File: src/rtl/bpsk_pkg.sv
// Shared types and elaboration-time helpers for the parametrised BPSK modulator:
// FSM state encoding, counter width helpers and the sine table generator.
package bpsk_pkg;

    typedef enum logic [0:0] {
        StIdle = 1'b0,
        StRun  = 1'b1
    } state_e;

    localparam real Pi = 3.14159265358979323846;

    // Width of the carrier phase counter (index into the sine table).
    function automatic int unsigned phase_cnt_w(input int unsigned depth);
        return (depth > 1) ? $clog2(depth) : 1;
    endfunction

    // Width of the carrier-period counter; at least one bit so a single
    // period per symbol still yields a legal vector.
    function automatic int unsigned cyc_cnt_w(input int unsigned cycles);
        return (cycles > 1) ? $clog2(cycles) : 1;
    endfunction

    // Table entry k: round((2^(data_w-1)-1) * sin(2*pi*k/depth)), rounding half
    // away from zero. The amplitude stops one short of full scale so the
    // negated sample always fits.
    function automatic int sine_lut_entry(input int unsigned data_w,
                                          input int unsigned depth,
                                          input int unsigned k);
        real amp;
        real v;
        amp = real'((2 ** (data_w - 1)) - 1);
        v   = amp * $sin(2.0 * Pi * real'(k) / real'(depth));
        if (v >= 0.0) begin
            return int'($floor(v + 0.5));
        end else begin
            return -int'($floor(-v + 0.5));
        end
    endfunction

endpackage

File: src/rtl/bpsk_sine_lut.sv
// One-period signed sine ROM, filled at elaboration. Purely combinational;
// the caller registers the selected sample.
module bpsk_sine_lut
    import bpsk_pkg::*;
#(
    parameter int unsigned DATA_W    = 12,
    parameter int unsigned LUT_DEPTH = 8
) (
    input  logic        [phase_cnt_w(LUT_DEPTH)-1:0] addr_i,
    output logic signed [DATA_W-1:0]                 sample_o
);

    logic signed [DATA_W-1:0] rom [LUT_DEPTH];

    for (genvar k = 0; k < LUT_DEPTH; k++) begin : g_rom
        localparam int Val = sine_lut_entry(DATA_W, LUT_DEPTH, k);
        assign rom[k] = DATA_W'(Val);
    end

    // Depth is a power of two, so every address selects a valid entry.
    assign sample_o = rom[addr_i];

endmodule

File: src/rtl/bpsk_modulator_param.sv
// Parametrised BPSK modulator. Accepts one symbol bit per symbol over a
// valid/ready handshake and emits LUT_DEPTH*CYCLES_PER_SYM registered carrier
// samples per symbol, negated when the symbol sign is 1. Back-to-back symbols
// stream without gaps; a missing bit at a symbol boundary returns to idle and
// raises a one-cycle underrun pulse.
// Build option: define BPSK_DIFF_EN for differential (DBPSK) encoding, where
// each accepted 1 toggles the running carrier sign; otherwise the sign is the
// accepted bit itself.
module bpsk_modulator_param
    import bpsk_pkg::*;
#(
    parameter int unsigned DATA_W         = 12,
    parameter int unsigned LUT_DEPTH      = 8,
    parameter int unsigned CYCLES_PER_SYM = 2
) (
    input  logic                     clk_i,
    input  logic                     rst_i,
    input  logic                     en_i,
    input  logic                     in_valid_i,
    input  logic                     in_bit_i,
    output logic                     in_ready_o,
    output logic                     out_valid_o,
    output logic signed [DATA_W-1:0] out_o,
    output logic                     underrun_o
);

    localparam int unsigned PhaseW = phase_cnt_w(LUT_DEPTH);
    localparam int unsigned CycW   = cyc_cnt_w(CYCLES_PER_SYM);

    localparam logic [PhaseW-1:0] PhaseLast = PhaseW'(LUT_DEPTH - 1);
    localparam logic [CycW-1:0]   CycLast   = CycW'(CYCLES_PER_SYM - 1);

    if (DATA_W < 4 || DATA_W > 16) begin : g_bad_data_w
        $error("bpsk_modulator_param: DATA_W must be within 4..16");
    end
    if (LUT_DEPTH < 4 || (LUT_DEPTH & (LUT_DEPTH - 1)) != 0) begin : g_bad_depth
        $error("bpsk_modulator_param: LUT_DEPTH must be a power of two >= 4");
    end
    if (CYCLES_PER_SYM < 1) begin : g_bad_cycles
        $error("bpsk_modulator_param: CYCLES_PER_SYM must be >= 1");
    end

    state_e                   state_q;
    logic [PhaseW-1:0]        phase_q;
    logic [CycW-1:0]          cyc_q;
    logic                     sign_q;
    logic signed [DATA_W-1:0] out_q;
    logic                     out_valid_q;
    logic                     underrun_q;

    logic                     last_sample;
    logic                     xfer;
    logic                     new_sign;
    logic                     sel_sign;
    logic [PhaseW-1:0]        lut_addr;
    logic signed [DATA_W-1:0] lut_sample;
    logic signed [DATA_W-1:0] sample_next;

    // Counters describe the sample currently on out_o, so the last sample of a
    // symbol is the cycle in which the next bit can be taken without a gap.
    assign last_sample = (phase_q == PhaseLast) && (cyc_q == CycLast);
    assign in_ready_o  = en_i && ((state_q == StIdle) || last_sample);
    assign xfer        = in_valid_i && in_ready_o;

`ifdef BPSK_DIFF_EN
    logic diff_q;

    assign new_sign = diff_q ^ in_bit_i;

    // Running differential state: toggles on every accepted 1.
    always_ff @(posedge clk_i or posedge rst_i) begin
        if (rst_i) begin
            diff_q <= 1'b0;
        end else if (xfer) begin
            diff_q <= new_sign;
        end
    end
`else
    assign new_sign = in_bit_i;
`endif

    // Look up the sample that will be on out_o after the next edge.
    always_comb begin
        lut_addr    = xfer ? '0 : phase_q + PhaseW'(1);
        sel_sign    = xfer ? new_sign : sign_q;
        sample_next = sel_sign ? -lut_sample : lut_sample;
    end

    bpsk_sine_lut #(
        .DATA_W   (DATA_W),
        .LUT_DEPTH(LUT_DEPTH)
    ) u_sine_lut (
        .addr_i  (lut_addr),
        .sample_o(lut_sample)
    );

    // Symbol FSM with registered sample, valid and underrun outputs.
    always_ff @(posedge clk_i or posedge rst_i) begin
        if (rst_i) begin
            state_q     <= StIdle;
            phase_q     <= '0;
            cyc_q       <= '0;
            sign_q      <= 1'b0;
            out_q       <= '0;
            out_valid_q <= 1'b0;
            underrun_q  <= 1'b0;
        end else if (!en_i) begin
            // Frozen: everything holds except the single-cycle pulse.
            underrun_q <= 1'b0;
        end else begin
            underrun_q <= 1'b0;
            if (xfer) begin
                state_q     <= StRun;
                phase_q     <= '0;
                cyc_q       <= '0;
                sign_q      <= new_sign;
                out_q       <= sample_next;
                out_valid_q <= 1'b1;
            end else if (state_q == StRun) begin
                if (last_sample) begin
                    state_q     <= StIdle;
                    phase_q     <= '0;
                    cyc_q       <= '0;
                    out_q       <= '0;
                    out_valid_q <= 1'b0;
                    underrun_q  <= 1'b1;
                end else begin
                    phase_q <= phase_q + PhaseW'(1);
                    if (phase_q == PhaseLast) begin
                        cyc_q <= cyc_q + CycW'(1);
                    end
                    out_q       <= sample_next;
                    out_valid_q <= 1'b1;
                end
            end else begin
                out_q       <= '0;
                out_valid_q <= 1'b0;
            end
        end
    end

    assign out_o       = out_q;
    assign out_valid_o = out_valid_q;
    assign underrun_o  = underrun_q;

endmodule

File: config.mk
export PLATFORM = asap7
export DESIGN_NAME = bpsk_modulator_param
export DESIGN_NICKNAME = d
export VERILOG_FILES = /design/src/rtl/bpsk_pkg.sv /design/src/rtl/bpsk_sine_lut.sv /design/src/rtl/bpsk_modulator_param.sv
export SDC_FILE = /design/constraint.sdc
export NUM_CORES = 1
export LEC_CHECK = 0
export BUFFER_PORTS_ARGS = -buffer_cell BUFx2_ASAP7_75t_R
export CAP_MARGIN = 15
export CELL_PAD_IN_SITES_DETAIL_PLACEMENT = 0
export CELL_PAD_IN_SITES_GLOBAL_PLACEMENT = 2
export CORE_MARGIN = 1
export CORE_UTILIZATION = 35
export CORNER = BC
export CTS_CLUSTER_DIAMETER = 5
export CTS_CLUSTER_SIZE = 28
export DETAILED_ROUTE_END_ITERATION = 10
export GPL_TIMING_DRIVEN = 0
export PLACE_DENSITY_LB_ADDON = 0.1
export SETUP_SLACK_MARGIN = 50.0
export SYNTH_ARGS = -nofsm -noshare
export SYNTH_HDL_FRONTEND = slang
export SYNTH_HIERARCHICAL = 1
export SYNTH_MINIMUM_KEEP_SIZE = 0
export SYNTH_SLANG_ARGS = --single-unit
File: constraint.sdc
# times in ps, capacitances in fF
create_clock -name clk_i -period 391 [get_ports clk_i]
set_clock_uncertainty 20 [all_clocks]
set_input_delay 0 -clock clk_i [delete_from_list [all_inputs] [get_ports clk_i]]
set_output_delay 0 -clock clk_i [all_outputs]
set_load 1 [all_outputs]
File: asap7_excerpts/config.mk
# Some lines of asap7/config.mk
# A value set with ?= is a default, which the design's own settings replace.
export DONT_USE_CELLS          = *x1p*_ASAP7* *xp*_ASAP7*
export DONT_USE_CELLS          += SDF* ICG*
export IO_PLACER_H             ?= M4
export IO_PLACER_V             ?= M5
export PLACE_DENSITY ?= 0.60
export MIN_ROUTING_LAYER       ?= M2
export MIN_CLK_ROUTING_LAYER   ?= M4
export MAX_ROUTING_LAYER       ?= M7
File: asap7_excerpts/tech.lef
# Some lines of asap7/lef/asap7_tech_1x_201209.lef
LAYER M2
  TYPE ROUTING ;
  DIRECTION HORIZONTAL ;
  WIDTH 0.018 ;
  PITCH 0.045 0.036 ;
END M2
LAYER M3
  TYPE ROUTING ;
  DIRECTION VERTICAL ;
  PITCH 0.036 ;
  WIDTH 0.018 ;
END M3
LAYER M4
  TYPE ROUTING ;
  DIRECTION HORIZONTAL ;
  PITCH 0.048 ;
  WIDTH 0.024 ;
END M4
LAYER M5
  TYPE ROUTING ;
  DIRECTION VERTICAL ;
  PITCH 0.048 ;
  WIDTH 0.024 ;
END M5
LAYER M6
  TYPE ROUTING ;
  DIRECTION HORIZONTAL ;
  PITCH 0.064 ;
  WIDTH 0.032 ;
END M6
LAYER M7
  TYPE ROUTING ;
  DIRECTION VERTICAL ;
  PITCH 0.064 ;
  WIDTH 0.032 ;
  TYPE ROUTING ;
  DIRECTION VERTICAL ;
END M7
# Some lines of asap7/lef/asap7sc7p5t_28_R_1x_220121a.lef
SITE asap7sc7p5t
  CLASS CORE ;
  SIZE 0.054 BY 0.270 ;
END asap7sc7p5t
File: asap7_excerpts/setRC.tcl
# Some lines of asap7/setRC.tcl
# Resistance in kohm and capacitance in fF, per um of wire. Final timing uses extracted values instead.
set_layer_rc -layer M2 -resistance 4.62311E-02 -capacitance 1.84542E-01
set_layer_rc -layer M3 -resistance 3.63251E-02 -capacitance 1.53955E-01
set_layer_rc -layer M4 -resistance 2.03083E-02 -capacitance 1.89434E-01
set_layer_rc -layer M5 -resistance 1.93005E-02 -capacitance 1.71593E-01
set_layer_rc -layer M6 -resistance 1.18619E-02 -capacitance 1.76146E-01
set_layer_rc -layer M7 -resistance 1.25311E-02 -capacitance 1.47030E-01
set_wire_rc -signal -resistance 3.23151E-02 -capacitance 1.73323E-01
set_wire_rc -clock -resistance 5.13971E-02 -capacitance 1.44549E-01
File: asap7_excerpts/cells.lib
/* Excerpt of the cell library that the flow read, with its values unchanged. Cells: for some kinds
   of gate, the type with the most instances after synthesis of run 1. It also covers part of the
   worst setup path after synthesis of run 1. Some of that path's arcs have their delay table, in
   full. Of an arc's conditions, only those that set its delay on the path are kept. Further tables
   are examples, with their first few index points only. All files have the units and conditions of
   the first. Everything else is left out. */
/* asap7/lib/NLDM/asap7sc7p5t_INVBUF_RVT_FF_nldm_220122.lib.gz */
library (asap7sc7p5t_INVBUF_RVT_FF_nldm_211120) {
  delay_model : table_lookup;
  capacitive_load_unit (1,ff);
  leakage_power_unit : "1pW";
  time_unit : "1ps";
  voltage_unit : "1V";
  nom_temperature : 0;
  nom_voltage : 0.77;
  operating_conditions (PVT_0P77V_0C) {
    process : 1;
    temperature : 0;
    voltage : 0.77;
  }
  lu_table_template (delay_template_7x7_x1) {
    variable_1 : input_net_transition;
    variable_2 : total_output_net_capacitance;
  }
  cell (BUFx2_ASAP7_75t_R) {
    area : 0.0729;
    pin (Y) {
      direction : output;
      function : "A";
      timing () {
        related_pin : "A";
        timing_sense : positive_unate;
        timing_type : combinational;
        cell_fall (delay_template_7x7_x1) {
          index_1 ("5, 10, 20, 40, 80, 160, 320");
          index_2 ("1.44, 2.88, 5.76, 11.52, 23.04, 46.08, 92.16");
          values ( \
            "13.3951, 15.6055, 19.421, 26.363, 39.8217, 66.6058, 120.096", \
            "15.033, 17.2451, 21.0313, 27.9712, 41.4448, 68.2199, 121.71", \
            "18.1586, 20.3794, 24.1683, 31.066, 44.5322, 71.325, 124.821", \
            "22.9131, 25.2633, 29.1814, 36.1697, 49.6531, 76.4239, 129.922", \
            "29.5341, 32.0679, 36.0939, 43.2757, 56.7233, 83.4518, 136.725", \
            "38.7051, 41.5085, 45.8997, 53.2235, 66.7106, 93.3994, 146.873", \
            "51.8613, 55.0698, 59.9474, 67.7138, 81.4166, 108.192, 161.789" \
          );
        }
      }
    }
    pin (A) {
      direction : input;
      capacitance : 0.577042;
      rise_capacitance : 0.577042;
      fall_capacitance : 0.576706;
    }
  }
  cell (INVx1_ASAP7_75t_R) {
    area : 0.04374;
    leakage_power () {
      value : 32.6162;
    }
    pin (Y) {
      direction : output;
      function : "!A";
    }
    pin (A) {
      direction : input;
      capacitance : 0.683716;
      rise_capacitance : 0.683678;
      fall_capacitance : 0.683716;
    }
  }
}
/* asap7/lib/NLDM/asap7sc7p5t_OA_RVT_FF_nldm_211120.lib.gz */
library (asap7sc7p5t_OA_RVT_FF_nldm_211120) {
  power_lut_template (power_template_7x7_x1) {
    variable_1 : input_transition_time;
    variable_2 : total_output_net_capacitance;
  }
  cell (OAI22x1_ASAP7_75t_R) {
    area : 0.1458;
    leakage_power () {
      value : 120.078;
    }
    pin (Y) {
      direction : output;
      function : "(!A1 * !A2) + (!B1 * !B2)";
      internal_power () {
        related_pin : "B2";
        when : "(!A1 * A2 * !B1)";
        rise_power (power_template_7x7_x1) {
          index_1 ("5, 10, 20");
          index_2 ("0.72, 1.44, 2.88");
          values ( \
            "0.504092, 0.50543, 0.508642", \
            "0.495454, 0.495867, 0.501509", \
            "0.493895, 0.494897, 0.492654" \
          );
        }
      }
    }
    pin (A1) {
      direction : input;
      capacitance : 1.19764;
      rise_capacitance : 1.18129;
      fall_capacitance : 1.19764;
    }
    pin (A2) {
      direction : input;
      capacitance : 1.33519;
      rise_capacitance : 1.33519;
      fall_capacitance : 1.33423;
    }
    pin (B1) {
      direction : input;
      capacitance : 1.10439;
      rise_capacitance : 1.10301;
      fall_capacitance : 1.10439;
    }
    pin (B2) {
      direction : input;
      capacitance : 1.24926;
      rise_capacitance : 1.24926;
      fall_capacitance : 1.23281;
    }
  }
}
/* asap7/lib/NLDM/asap7sc7p5t_SIMPLE_RVT_FF_nldm_211120.lib.gz */
library (asap7sc7p5t_SIMPLE_RVT_FF_nldm_250407) {
  lu_table_template (delay_template_7x7) {
    variable_1 : input_net_transition;
    variable_2 : total_output_net_capacitance;
  }
  cell (XNOR2x1_ASAP7_75t_R) {
    area : 0.17496;
    cell_leakage_power : 147.466;
    leakage_power () {
      value : 147.466;
    }
    pin (Y) {
      direction : output;
      function : "(A * B) + (!A * !B)";
      timing () {
        related_pin : "B";
        timing_sense : positive_unate;
        timing_type : combinational;
        when : "A";
        cell_fall (delay_template_7x7) {
          index_1 ("5, 10, 20, 40, 80, 160, 320");
          index_2 ("0.72, 1.44, 2.88, 5.76, 11.52, 23.04, 46.08");
          values ( \
            "12.7984, 14.541, 17.7088, 23.6464, 35.2547, 58.2376, 104.11", \
            "14.4769, 16.2106, 19.374, 25.3237, 36.9455, 59.9355, 105.808", \
            "17.4439, 19.1772, 22.3421, 28.3124, 39.9252, 62.9411, 108.824", \
            "21.6984, 23.4853, 26.6843, 32.6886, 44.311, 67.3414, 113.256", \
            "27.6138, 29.4802, 32.7527, 38.7506, 50.395, 73.4259, 119.31", \
            "35.854, 37.8868, 41.3263, 47.4095, 58.9865, 81.9792, 127.911", \
            "47.7367, 50.0179, 53.7534, 59.998, 71.5407, 94.4728, 140.307" \
          );
        }
      }
    }
    pin (A) {
      direction : input;
      capacitance : 1.68122;
      rise_capacitance : 1.63658;
      fall_capacitance : 1.68122;
    }
    pin (B) {
      direction : input;
      capacitance : 1.69924;
      rise_capacitance : 1.68495;
      fall_capacitance : 1.69924;
    }
  }
}
/* asap7/lib/NLDM/asap7sc7p5t_SEQ_RVT_FF_nldm_220123.lib */
library (asap7sc7p5t_SEQ_RVT_FF_nldm_220123) {
  power_lut_template (passive_power_template_7x1) {
    variable_1 : input_transition_time;
  }
  cell (DFFASRHQNx1_ASAP7_75t_R) {
    area : 0.37908;
    leakage_power () {
      value : 190.671;
    }
    pin (QN) {
      direction : output;
      function : "IQN";
    }
    pin (CLK) {
      direction : input;
      capacitance : 0.503152;
      rise_capacitance : 0.503152;
      fall_capacitance : 0.502958;
      internal_power () {
        when : "(!D * !RESETN * !SETN * !QN)";
        rise_power (passive_power_template_7x1) {
          index_1 ("5, 10");
          values ( \
            "0.3345, 0.32966" \
          );
        }
      }
    }
    pin (D) {
      direction : input;
      capacitance : 0.623429;
      rise_capacitance : 0.623429;
      fall_capacitance : 0.620511;
    }
    pin (RESETN) {
      direction : input;
      capacitance : 0.802909;
      rise_capacitance : 0.802909;
      fall_capacitance : 0.800303;
    }
    pin (SETN) {
      direction : input;
      capacitance : 1.16446;
      rise_capacitance : 1.16211;
      fall_capacitance : 1.16446;
    }
    ff (IQN,IQNN) {
      clear : "!SETN";
      clocked_on : "CLK";
      next_state : "!D";
      preset : "!RESETN";
    }
  }
}
# --- Word level (Yosys, flattened, before mapping) ---
# Memory sizes are Yosys's and may differ from the RTL's.
# Index checks and enable logic that the tools add are counted.
totals:
  reg_bits: 19
  latchBits: 0
  ramBits: 0
  mem_bits_ro: 96
  in_bits: 5
  out_inout_bits: 15
  elab_cells: 44
  n_memories: 1
mem_list:
  columns: ["name", "depth", "width", "read_ports", "rd_clocked_by_memory_dff", "wr", "line_no", "source"]
  rows:
  - ["(name not given)", 8, 12, 1, 0, 0, "bpsk_sine_lut.sv:21", "assign sample_o = rom[addr_i];"]
classes:
  add_sub_neg: 3
  multipliers: 0
  div: 0
  order_cmp: 1
  n_eq_ne: 1
  shifts: 0
  mux: 22
  bitwise: 2
  n_reduce_logical: 8
op_table:
  columns: ["cell", "count"]
  rows:
  - ["$mux W12", 6]
  - ["$mux W1", 12]
  - ["$mux W3", 4]
  - ["$neg A12 Y12", 1]
  - ["$ge A4 B4 Y1 const B", 1]
  - ["$not A3 Y4", 1]
  - ["$add A3 B1 Y3 const B", 1]
  - ["$eq A3 B3 Y1 const B", 1]
  - ["$logic_and A1 B1 Y1", 3]
  - ["$reduce_and A3 Y1", 1]
  - ["$reduce_bool A3 Y1", 1]
  - ["$reduce_and A2 Y1", 1]
  - ["$reduce_bool A2 Y1", 1]
  - ["$add A1 B1 Y1 const B", 1]
  - ["$logic_or A1 B1 Y1", 1]
  - ["$not A1 Y1", 1]

# --- Longest topological paths before layout ---
# Gate-level depths: netlist of run 1.
depth:
  ltp_word: 15
  depth_mapped: 11
  mapped_depth_nobuf: 10

# --- Modules after synthesis ---
# The synthesis of run 1 kept the hierarchy.
modules_own_cells:
  columns: ["module", "instances", "cells_each", "area_each_um2", "seq_area_each_um2"]
  rows:
  - ["bpsk_modulator_param", 1, 121, 17.744, 7.203]
  - ["bpsk_sine_lut", 1, 15, 1.371, 0.000]

# --- Least setup slack after synthesis of run 1 ---
# Ideal clock, no wire load.
synth_path:
  path_kind: "register to register"
  startpoint: "reg phase_q[0]"
  endpoint: "reg out_q[11] (netlist: out_o[11])"
  setup_ps: 15.4
  arrival_ps: 303.4
  required_time_ps: 355.6
  path_slack_ps: 52.2
  path_stages_with_launch: 12
  path_buffers: 1
  synth_period_minus_slack_ps: 338.8
  path_cell_list: "DFFASRHQNx1 OR4x2 AO21x1 AND2x2 OR2x6 AND2x4 BUFx2 OR4x2 OR4x1 OA22x2 XNOR2x1 OAI22x1"
synth_between:
  elab_chain_cells: 15
  word_cells_on_any_way: 17
  cone_classes: "add/sub: 2; eq/ne: 1; mux: 8; bitwise: 1; reduce/logical: 4; memory: 1"
synth_rtl:
  columns: ["item", "line_no", "source"]
  rows:
  - ["from (decl)", "bpsk_modulator_param.sv:44", "logic [PhaseW-1:0] phase_q;"]
  - ["from (signal assigned)", "bpsk_modulator_param.sv:128", "phase_q <= phase_q + PhaseW'(1);"]
  - ["$eq A3 B3 Y1", "bpsk_modulator_param.sv:61", "assign last_sample = (phase_q == PhaseLast) && (cyc_q == CycLast);"]
  - ["$logic_and A1 B1 Y1", "bpsk_modulator_param.sv:61", null]
  - ["$logic_or A1 B1 Y1", "bpsk_modulator_param.sv:62", "assign in_ready_o = en_i && ((state_q == StIdle) || last_sample);"]
  - ["$logic_and A1 B1 Y1", "bpsk_modulator_param.sv:62", null]
  - ["$logic_and A1 B1 Y1", "bpsk_modulator_param.sv:63", "assign xfer = in_valid_i && in_ready_o;"]
  - ["$mux W3 (*)", "bpsk_modulator_param.sv:84", "lut_addr = xfer ? '0 : phase_q + PhaseW'(1);"]
  - ["via lut_addr[0]", "bpsk_modulator_param.sv:55", "logic [PhaseW-1:0] lut_addr;"]
  - ["$not A3 Y4 (implied by the code) (*)", "bpsk_sine_lut.sv:21", null]
  - ["$mem_v2 Z8 W12 (*)", null, null]
  - ["$mux W12 (implied by the code) (*) (2 in series)", "bpsk_sine_lut.sv:21", null]
  - ["via lut_sample[0]", "bpsk_modulator_param.sv:56", "logic signed [DATA_W-1:0] lut_sample;"]
  - ["$neg A12 Y12 (*)", "bpsk_modulator_param.sv:86", "sample_next = sel_sign ? -lut_sample : lut_sample;"]
  - ["$mux W12 (*)", "bpsk_modulator_param.sv:86", null]
  - ["$mux W12", "bpsk_modulator_param.sv:120", "if (last_sample) begin"]
  - ["$mux W12", "bpsk_modulator_param.sv:119", "end else if (state_q == StRun) begin"]
  - ["$mux W12 (*)", "bpsk_modulator_param.sv:112", "if (xfer) begin"]
  - ["to (signal assigned)", "bpsk_modulator_param.sv:117", "out_q <= sample_next;"]
  - ["to (signal assigned)", "bpsk_modulator_param.sv:132", "out_q <= sample_next;"]
  - ["to (decl)", "bpsk_modulator_param.sv:47", "logic signed [DATA_W-1:0] out_q;"]
# The timed path passes the listed nets; every way through them passes the cells marked *. The select of a mux whose other input is x is not followed.
# A chain may end at the register's enable or synchronous reset.

# --- Worst setup path after layout of run 1 ---
layout_path:
  startpoint: "reg phase_q[2]"
  endpoint: "reg out_q[11] (netlist: out_o[11])"
layout_between:
  elab_chain_cells: 15
  word_cells_on_any_way: 17
  cone_classes: "add/sub: 2; eq/ne: 1; mux: 8; bitwise: 1; reduce/logical: 4; memory: 1"
layout_rtl:
  columns: ["item", "line_no"]
  rows:
  - ["$eq A3 B3 Y1 (*)", "bpsk_modulator_param.sv:61"]
  - ["$logic_and A1 B1 Y1 (*)", "bpsk_modulator_param.sv:61"]
  - ["$logic_or A1 B1 Y1 (*)", "bpsk_modulator_param.sv:62"]
  - ["$logic_and A1 B1 Y1 (*)", "bpsk_modulator_param.sv:62"]
  - ["$logic_and A1 B1 Y1 (*)", "bpsk_modulator_param.sv:63"]
  - ["$mux W3 (*)", "bpsk_modulator_param.sv:84"]
  - ["via lut_addr[0]", "bpsk_modulator_param.sv:55"]
  - ["$not A3 Y4 (implied by the code) (*)", "bpsk_sine_lut.sv:21"]
  - ["$mem_v2 Z8 W12 (*)", null]
  - ["$mux W12 (implied by the code) (*) (2 in series)", "bpsk_sine_lut.sv:21"]
  - ["via lut_sample[0]", "bpsk_modulator_param.sv:56"]
  - ["$neg A12 Y12 (*)", "bpsk_modulator_param.sv:86"]
  - ["$mux W12 (*)", "bpsk_modulator_param.sv:86"]
  - ["$mux W12", "bpsk_modulator_param.sv:120"]
  - ["$mux W12", "bpsk_modulator_param.sv:119"]
  - ["$mux W12 (*)", "bpsk_modulator_param.sv:112"]
# Marks and branches as above.

# --- Use of the excerpt's cells after synthesis of run 1 ---
synth_cell_usage:
  columns: ["cell_type", "count", "total_area_um2"]
  rows:
  - ["INVx1", 25, 1.094]
  - ["DFFASRHQNx1", 19, 7.203]
  - ["OAI22x1", 12, 1.750]
  - ["XNOR2x1", 9, 1.575]
  - ["BUFx2", 9, 0.656]
  - ["other types (29)", 62, 6.838]
  - ["all cells", 136, 19.114]

# --- Cell delays on the worst setup path before layout of run 1 ---
# Ideal clock, no wire load.
synth_launch:
  path_kind: "register to register"
  launch_clock_arrival_ps: 0.0
synth_path_arcs:
  columns: ["cell_type", "arc", "edge_in_out", "input_transition_ps", "fanout", "load_fF", "cell_delay_ps"]
  rows:
  - ["DFFASRHQNx1", "CLK to QN", "rise to fall", 0.0, 7, 4.72, 51.4]
  - ["OR4x2", "A to Y", "fall to fall", 35.5, 5, 3.88, 41.0]
  - ["AO21x1", "A2 to Y", "fall to fall", 18.7, 5, 2.87, 23.1]
  - ["AND2x2", "B to Y", "fall to fall", 17.4, 3, 2.79, 20.0]
  - ["OR2x6", "B to Y", "fall to fall", 11.3, 7, 5.41, 21.6]
  - ["AND2x4", "B to Y", "fall to fall", 10.4, 9, 6.44, 17.8]
  - ["BUFx2", "A to Y", "fall to fall", 11.4, 3, 2.34, 16.9]
  - ["OR4x2", "C to Y", "fall to fall", 9.2, 5, 3.02, 35.4]
  - ["OR4x1", "C to Y", "fall to fall", 16.3, 2, 1.19, 28.9]
  - ["OA22x2", "B1 to Y", "fall to fall", 12.4, 1, 1.70, 21.0]
  - ["XNOR2x1", "B to Y", "fall to fall", 9.3, 1, 1.23, 15.5]
  - ["OAI22x1", "B2 to Y", "fall to rise", 11.1, 1, 0.62, 10.6]
synth_path_end:
  arrival_ps: 303.4
  required_time_ps: 355.6
  path_slack_ps: 52.2

==> results.sh, run 1 <==
export IMPL_outcome="finished, final reports clean"
export IMPL_hold_path_class="in2async"
export IMPL_worstPathMaxFanout=9
export IMPL_fin_crit_ps=331
export IMPL_maxSlewViolCount=0
export IMPL_syn_area_per_cell_sq_um=0.141
export IMPL_combPwrFrac_pct=65.8
export IMPL_top_usage_layer="M2"
export IMPL_register_area_sq_um=7.20
export IMPL_place_hpwl_um=255
export IMPL_m4_usage_pct=1.35
export IMPL_setup_tns_final_ps=0
export IMPL_row_count=27
export IMPL_ant_nets=0
export IMPL_clock_power_share_pct=7.5
export IMPL_grt_overflow_total=0
export IMPL_synth_ff_type="DFFASRHQNx1"
export IMPL_coreArea_sq_um=53.5
export IMPL_yosysWarnings=33
export IMPL_ys_async_sr_fraction_pct=100
export IMPL_vdd_drop_max_uv=3420
export IMPL_grt_pass1_wl_um=568
export IMPL_grt_usage_pct=5.01
export IMPL_power_internal_uw=301
export IMPL_clock_fmax_mhz=3020
export IMPL_cp_slowest_cell="DFFASRHQNx1"
export IMPL_cts_tree="done"
export IMPL_cp_slowest_stage_delay_ps=47
export IMPL_synth_most_common_cell="INVx1"
export IMPL_fin_crit_sh_pct=84.6
export IMPL_dieHeight_um=9.39
export IMPL_crit_chain="OR4x2 > AO21x2 > AND2x2 > OR2x6 > AND2x4 > BUFx2 > OR4x2 > OR4x1 > OA22x2 > XNOR2x1 > OAI22x1"
export IMPL_setup_violations=0
export IMPL_wire_per_inst_um=1.39
export IMPL_die_width_um=9.39
export IMPL_drt_total_wl_um=347
export IMPL_initial_core_util_pct=35.7
export IMPL_drv_cap=0
export IMPL_multiInputGateArea_sq_um=9.58
export IMPL_synth_area_leaders="DFFASRHQNx1 (38%), OAI22x1 (9.2%), XNOR2x1 (8.2%)"
export IMPL_netlist_cell_type_count=34
export IMPL_drc=0
export IMPL_synth_common_cells="INVx1 (25), DFFASRHQNx1 (19), OAI22x1 (12)"
export IMPL_worst_setup_path_end_kind="flop"
export IMPL_first_pass_iters=2
export IMPL_slew_headroom_pct=79.7
export IMPL_clkTransAtPathRegs_ps=24
export IMPL_grt_max_degree=20
export IMPL_tightest_slew_ps=64.9
export IMPL_io_pins=20
export IMPL_cp_top_family="simple AND/OR/NAND/NOR gates"
export IMPL_p_sw_uw=192
export IMPL_cts_root_buf="BUFx2"
export IMPL_worstSetupPathType="reg2reg"
export IMPL_dieArea_sq_um=88.2
export IMPL_clk_latency_ps=33
export IMPL_portBuffers=19
export IMPL_m2_usage_pct=12.2
export IMPL_p_leak_uw=0.0126
export IMPL_vias_per_cell=5.45
export IMPL_area_delta_synth_final_pct=29.0
export IMPL_grt_pass1_vias=1318
export IMPL_synth_top_area_share_pct=37.7
export IMPL_vias=1363
export IMPL_power_frac_seq_pct=26.6
export IMPL_drive_gt1_share_pct=45.4
export IMPL_htreeDepth=1
export IMPL_cp_common_cell="OR4x2"
export IMPL_drt_iter0_drc=12
export IMPL_use_m3_pct=9.47
export IMPL_powerDensity_nw_per_um2=20000
export IMPL_startpoint_type="flop"
export IMPL_ys_ff_latch=19
export IMPL_fill_cells=292
export IMPL_clock_sinks=19
export IMPL_worstPathArrival_ps=332
export IMPL_clock_path_buffers=2
export IMPL_synth_cells=136
export IMPL_nNetsFinal=202
export IMPL_switching_share_pct=39.0
export IMPL_required_ps=392
export IMPL_gp_congestion=0.531
export IMPL_rsz0062_at_grt="false"
export IMPL_netlist_area_sq_um=19.1
export IMPL_hold_viol=0
export IMPL_synth_largest_area_cell="DFFASRHQNx1"
export IMPL_synth_seq_area_share_pct=37.7
export IMPL_critical_path_buf_inv_count=1
export IMPL_cts_buffers=3
export IMPL_whs_ps=2.96
export IMPL_diodes=0
==> power groups by stage <==
stage / registers [uW] / logic, uW / clock network [uW]
6_report: 131 / 325 / 37.2
5_1_grt: 134 / 340 / 38.8
4_1_cts: 132 / 322 / 37.9
3_5_place_dp: 139 / 306 / 0
3_3_place_gp: 139 / 305 / 0
2_1_floorplan: 136 / 263 / 0
==> cells by family after synthesis <==
family                    Yosys count  share of synthesized area [%]
other                               1                          0.229
and+or+nand+nor                    28                           15.6
xor gates and xnor gates           12                           10.8
AOI/OAI and AO/OA                  37                           23.7
DFF                                19                           37.7
buffers and inverters              39                           12.1
==> tightest hold or removal path, delay by kind of cell <==
family	cells	cell delay, ps
buf+inv	6	83
==> layer usage <==
| layer | share of wire (%) | routed length [um] |
|---|---|---|
| M2 | 43 | 150 |
| M3 | 48 | 165 |
| M4 | 6.9 | 24 |
| M5 | 2.0 | 7 |
| M6 | 0 | 0 |
| M7 | 0 | 0 |
==> cells in the final DEF, fill, tap and decap left out, types with 3 or more instances in the layout <==
| cell type | netlist | routed |
|---|---|---|
| AND2x2 | 5 | 5 |
| AO21x1 | 8 | 7 |
| BUFx2 | 9 | 44 |
| BUFx3 | 1 | 8 |
| DFFASRHQNx1 | 19 | 19 |
| INVx1 | 25 | 25 |
| NAND2x1 | 3 | 3 |
| OA21x2 | 7 | 7 |
| OA22x2 | 5 | 5 |
| OAI22x1 | 12 | 12 |
| OR4x2 | 3 | 3 |
| TIEHIx1 | 1 | 19 |
| XNOR2x1 | 9 | 9 |
==> what timing repair did <==
| item | CTS | global route |
|---|---|---|
| setup buffers | 4 | 3 |
| gates resized for setup | 1 | 0 |
| hold buffers | 12 | 0 |
| endpoints found under the setup margin | 5 | 1 |
| pin swaps | 1 | 0 |
| hold endpoints to repair | 30 | 0 |
==> area by class of cell <==
cell class / count / area share [%]
tie cells: 19 / 3.37
well taps: 54 / 6.39
multi-input cells: 77 / 38.9
flip-flops and latches: 19 / 29.2
plain buffers: 13 / 4.67
repair buffers: 38 / 11.6
clock buffers: 4 / 1.18
inverters: 26 / 4.67
==> through the flow <==
| stage | utilization [%] | power, uW | cell area, sq um | std cells | setup WS, ps |
|---|---|---|---|---|---|
| 2_1_floorplan | - | 400 | 19.9 | 154 | 52.2 |
| 3_3_place_gp | 42.7 | 444 | 22.9 | 227 | 36.3 |
| 3_5_place_dp | 42.7 | 445 | 22.9 | 227 | 35.5 |
| 4_1_cts | 45.6 | 492 | 24.4 | 247 | 57.5 |
| 5_1_grt | 46.1 | 512 | 24.7 | 250 | 50.9 |
| 6_report | 46.1 | 493 | 24.7 | 250 | 60.2 |
==> path summary, 6_finish.rpt <==
kind | depth (start not counted) | endpoint | from | slack (ps)
worst max-delay path | 11 | out_o[11] | phase_q[2] | 60
worst min-delay path | 6 | underrun_o | rst_i | 3
worst max register to register | 11 | out_o[11] | phase_q[2] | 60
worst min register to register | 1 | out_o[0] | out_o[0] | 18
max in group asynchronous | 6 | out_o[4] | rst_i | 332
min in group clk_i | 5 | phase_q[1] | in_valid_i | 3
==> state kept, by name (all words and copies together), names as in the netlist <==
| signal | cells |
|---|---|
| out_o | 12 |
| phase_q | 3 |
| cyc_q | 1 |
| out_valid_o | 1 |
| sign_q | 1 |
| underrun_o | 1 |
Power figures use the tool's default switching activity.
==> run 2: changes to the inputs <==
Clock period 391 ps to 310 ps, I/O delays scaled along.
==> run 2 against run 1 <==
  * The flow now finishes with violations (setup timing)
  * Critical path depth unchanged
  * Maximum frequency up 3.3%
  * Utilization up 3.4 points
  * Routed wire length up 6.6%
  * Sequential share of layout area down 2.0 points
  * Register-to-register slack worse by 70 ps
  * Count of clock-buffer cells in the layout unchanged
  * Hold slack worse by 1.1 ps
  * Highest routed layer unchanged
==> results.sh, run 2 (synthesis results as in run 1) <==
export IMPL_fin_ws_ps=-10.3
export IMPL_initial_core_util_pct=35.7
export IMPL_drc=0
export IMPL_fin_crit_sh_pct=103
export IMPL_rsz0062_at_grt="true"
export IMPL_cp_slowest_stage_delay_ps=50
export IMPL_vdd_drop_max_uv=5160
export IMPL_clock_sinks=19
export IMPL_powerDensity_nw_per_um2=27300
export IMPL_io_pins=20
export IMPL_fin_crit_ps=320
export IMPL_row_count=27
export IMPL_clkTransAtPathRegs_ps=27
export IMPL_drv_cap=0
export IMPL_hold_viol=0
export IMPL_wl_m2_um=156
export IMPL_largest_reg_flops=12
export IMPL_nNetsFinal=214
export IMPL_route_m4_wl_um=15
export IMPL_clock_path_buffers=2
export IMPL_final_common_cell="BUFx2"
export IMPL_placed_cells=227
export IMPL_first_pass_iters=2
export IMPL_instances_no_fill=262
export IMPL_grt_max_degree=20
export IMPL_dieHeight_um=9.39
export IMPL_clock_fmax_mhz=3120
export IMPL_cts_root_buf="BUFx2"
export IMPL_gp_congestion=0.491
export IMPL_htreeDepth=1
export IMPL_portBuffers=19
export IMPL_cts_buffers=3
export IMPL_grt_usage_pct=5.43
export IMPL_slew_headroom_pct=79.4
export IMPL_cp_top_family="simple AND/OR/NAND/NOR gates"
export IMPL_area_delta_synth_final_pct=38.5
export IMPL_m3WireLength_um=185
export IMPL_grt_pass1_wl_um=608
export IMPL_worstPathArrival_ps=322
export IMPL_cp_slowest_cell="DFFASRHQNx1"
export IMPL_outcome="finished, violations left"
export IMPL_clk_latency_ps=35
export IMPL_grt_overflow_total=0
export IMPL_required_ps=311
export IMPL_final_cell_mix="BUFx2 (39), INVx1 (25), BUFx3 (19), DFFASRHQNx1 (19), TIEHIx1 (19)"
export IMPL_diodes=0
export IMPL_vias_per_cell=5.39
export IMPL_setup_violations=3
export IMPL_critical_path_buf_inv_count=1
export IMPL_final_core_util_pct=49.5
export IMPL_crit_chain="OR4x2 > AO21x2 > AND3x4 > AND2x4 > AO21x2 > BUFx6f > OR4x1 > OR4x1 > OA22x2 > XNOR2x1 > OAI22x1"
export IMPL_vias=1412
export IMPL_worstSetupPathType="reg2reg"
export IMPL_ant_nets=0
export IMPL_drt_iter0_drc=9
export IMPL_grt_pass1_vias=1362
export IMPL_maxSlewViolCount=0
export IMPL_tightest_slew_ps=66.0
export IMPL_drive_gt1_share_pct=49.0
export IMPL_startpoint_type="flop"
export IMPL_coreArea_sq_um=53.5
export IMPL_hold_path_class="in2async"
export IMPL_place_hpwl_um=253
export IMPL_p_leak_uw=0.0146
export IMPL_wire_per_inst_um=1.41
export IMPL_worst_setup_path_end_kind="flop"
export IMPL_violations="setup timing"
export IMPL_dieArea_sq_um=88.2
export IMPL_worstPathMaxFanout=4
export IMPL_die_width_um=9.39
export IMPL_drt_total_wl_um=370
export IMPL_cts_tree="done"
## run 2: area by class of cell
cell class              instances  area [sq um]
well taps                      54          1.57
plain buffers                  13          1.41
multi-input cells              77          9.87
flip-flops and latches         19          7.20
repair buffers                 50          3.98
clock buffers                   4         0.452
tie cells                      19         0.831
fillers                       312          27.1
inverters                      26          1.15
## run 2: worst reg2reg max path: stages, from the launching register on
cell         delay, ps
DFFASRHQNx1         50
OR4x2               34
AO21x2              24
AND3x4              20
AND2x4              13
AO21x2              23
BUFx6f              16
OR4x1               29
OR4x1               30
OA22x2              22
XNOR2x1             16
OAI22x1             11
## run 2: what timing repair did
| action | in CTS | in global routing |
|---|---|---|
| pin swaps | 18 | 13 |
| endpoints found under the setup margin | 10 | 10 |
| setup buffers | 13 | 6 |
| cloned | 0 | 0 |
| hold endpoints to repair | 30 | 0 |
| hold buffers | 12 | 0 |
| resized for setup | 9 | 0 |
## run 2: final timing paths
kind	from	to	slack, ps	depth (start not counted)
worst max-delay path	cyc_q	out_o[11]	-10	11
worst min-delay path	rst_i	underrun_o	2	6
worst max register to register	cyc_q	out_o[11]	-10	11
worst min register to register	out_o[11]	out_o[11]	18	1
max in group asynchronous	rst_i	out_o[5]	249	6
min in group clk_i	en_i	out_o[9]	7	6
## run 2: layer usage
layer | vias to the layer above | track usage (%) | part of all wire (%)
M2 | 791 | 12.3 | 42
M1 | 556 | - | -
M3 | 47 | 11.0 | 50
M5 | 0 | 1.85 | 3.2
M6 | 0 | 0 | 0
M7 | - | 0 | 0
M4 | 18 | 1.16 | 4.1
## run 2: report_power, final
part / internal, uW / switching (uW) / leakage, uW
Clock: 35.0 / 31.0 / 0.000359
Sequential: 138 / 28.4 / 0.00215
Combinational: 290 / 200 / 0.0120
Total: 463 / 259 / 0.0146
## run 2: stage by stage
| stage | hold WS, ps | power (uW) | setup WS (ps) | TNS (ps) | instance area [sq um] |
|---|---|---|---|---|---|
| 6_report | 1.91 | 722 | -10.3 | -17.9 | 26.5 |
| 5_1_grt | 2.72 | 749 | -17.6 | -42.3 | 26.5 |
| 4_1_cts | 1.96 | 708 | -10.3 | -21.7 | 26.0 |
| 3_5_place_dp | 4.05 | 574 | -40.1 | -194 | 23.1 |
| 3_3_place_gp | 3.45 | 573 | -39.7 | -192 | 23.1 |
| 2_1_floorplan | -15.8 | 517 | -23.4 | -89.3 | 20.1 |
==> run 3: changes to the inputs <==
Settings changed: CTS_CLUSTER_DIAMETER 5 to not set.
Clock period 310 ps to 410 ps, I/O delays scaled along.
==> run 3 against run 2 <==
  * The flow now finishes without violations
  * Maximum frequency shrank 7.3%
  * Die area is the same
  * Count of clock-buffer cells in the layout is the same
  * Critical endpoint unchanged
==> results.sh, run 3 (synthesis results as in run 1) <==
export IMPL_wire_per_inst_um=1.42
export IMPL_final_cell_mix="BUFx2 (44), INVx1 (25), DFFASRHQNx1 (19), TIEHIx1 (19), OAI22x1 (12)"
export IMPL_top_usage_layer="M2"
export IMPL_drc=0
export IMPL_vias=1385
export IMPL_nNetsFinal=201
export IMPL_powerDensity_nw_per_um2=19100
export IMPL_drt_iter0_drc=9
export IMPL_reg2reg_from="phase_q[2]"
export IMPL_die_width_um=9.39
export IMPL_ant_nets=0
export IMPL_post_dp_cell_area_sq_um=22.9
export IMPL_dieArea_sq_um=88.2
export IMPL_grt_pass1_wl_um=558
export IMPL_setup_worst_path_start="phase_q[2]"
export IMPL_maxSlewViolCount=0
export IMPL_drv_cap=0
export IMPL_p_total_uw=468
export IMPL_grt_overflow_total=0
export IMPL_startpoint_type="flop"
export IMPL_final_common_cell="BUFx2"
export IMPL_row_count=27
export IMPL_r2r_end="out_o[11]"
export IMPL_ctsResizeCount=0
export IMPL_cts_root_buf="BUFx2"
export IMPL_clk_latency_ps=33
export IMPL_grt_max_degree=20
export IMPL_diodes=0
export IMPL_m4_usage_pct=1.35
export IMPL_whs_ps=3.44
export IMPL_use_m3_pct=9.25
export IMPL_endpoint="out_o[11]"
export IMPL_cts_buffers=3
export IMPL_fin_crit_sh_pct=84.3
export IMPL_fill_cells=293
export IMPL_vdd_drop_max_uv=3280
export IMPL_setup_violations=0
export IMPL_p_leak_uw=0.0126
export IMPL_place_hpwl_um=255
export IMPL_hold_viol=0
export IMPL_outcome="finished, final reports clean"
export IMPL_largest_reg_flops=12
export IMPL_drt_total_wl_um=353
export IMPL_cts_tree="done"
export IMPL_slew_headroom_pct=79.8
export IMPL_worstSetupPathType="reg2reg"
export IMPL_required_ps=411
export IMPL_gp_congestion=0.531
export IMPL_portBuffers=19
export IMPL_dieHeight_um=9.39
export IMPL_htreeDepth=1
export IMPL_drive_gt1_share_pct=44.6
export IMPL_tightest_slew_ps=64.7
export IMPL_coreArea_sq_um=53.5
export IMPL_r2r_slack_ps=64
export IMPL_stdcell_area_sq_um=24.6
export IMPL_fin_crit_ps=346
export IMPL_clock_sinks=19
export IMPL_rsz0062_at_grt="false"
export IMPL_reg2reg_depth=11
export IMPL_area_delta_synth_final_pct=28.5
export IMPL_worstPathArrival_ps=347
export IMPL_hold_path_class="in2async"
export IMPL_initial_core_util_pct=35.7
export IMPL_first_pass_iters=2
export IMPL_grt_usage_pct=4.94
export IMPL_m2_usage_pct=12.0
export IMPL_io_pins=20
export IMPL_setup_tns_final_ps=0
export IMPL_clock_path_buffers=2
export IMPL_worstPathMaxFanout=9
export IMPL_vias_per_cell=5.56
export IMPL_clock_fmax_mhz=2890
export IMPL_grt_pass1_vias=1291
export IMPL_clkTransAtPathRegs_ps=26
export IMPL_worst_setup_path_end_kind="flop"
run 3: how the worst min path moves through the flow:
stage / endpoint / start / slack (ps)
finish: out_o[8] / rst_i / 3
floorplan: underrun_o / in_valid_i / -16
detailed placement: underrun_o / in_valid_i / 4
CTS: phase_q[1] / in_valid_i / 2
global route: phase_q[1] / in_valid_i / 3
global placement: underrun_o / in_valid_i / 3
run 3: layout make-up:
cell class	count	area, sq um	share of cell area, %
Tie cell	19	0.831	3.38
Buffer	13	1.15	4.69
Sequential cell	19	7.20	29.3
Multi-Input combinational cell	77	9.56	39.0
Clock buffer	4	0.292	1.19
Tap cell	54	1.57	6.41
Timing Repair Buffer	37	2.78	11.3
Inverter	26	1.15	4.69
run 3: worst max-delay path, stage by stage, from the launching register on:
cell         delay [ps]
DFFASRHQNx1          54
OR4x2                37
AO21x1               24
AND2x2               22
OR2x6                22
AND2x4               19
BUFx2                18
OR4x2                37
OR4x1                30
OA22x2               21
XNOR2x1              16
OAI22x1              11
run 3: metrics by stage:
step	setup WS [ps]	utilization [%]	instances
after floorplan	71.2	-	154
after global placement	55.3	42.7	227
after detailed placement	54.5	42.7	227
after CTS	50.7	44.9	243
after global routing	55.3	45.9	249
final	64.4	45.9	249
run 3: where the power goes:
group          leakage, uW  switching, uW  internal [uW]
Clock             0.000174           21.9           13.1
Combinational       0.0103            136            168
Sequential         0.00215           25.2            104
run 3: per-layer routing:
metal  routed length, um  vias to the layer above
M7                     0                        -
M6                     0                        0
M5                     7                        0
M4                    23                       12
M3                   172                       54
M2                   149                      788
M1                     -                      531
run 3: repair_timing:
item                                   in CTS  in global routing
setup buffers                               0                  6
endpoints found under the hold margin      30                  0
hold buffers                               12                  0
setup endpoints to repair                   0                  3
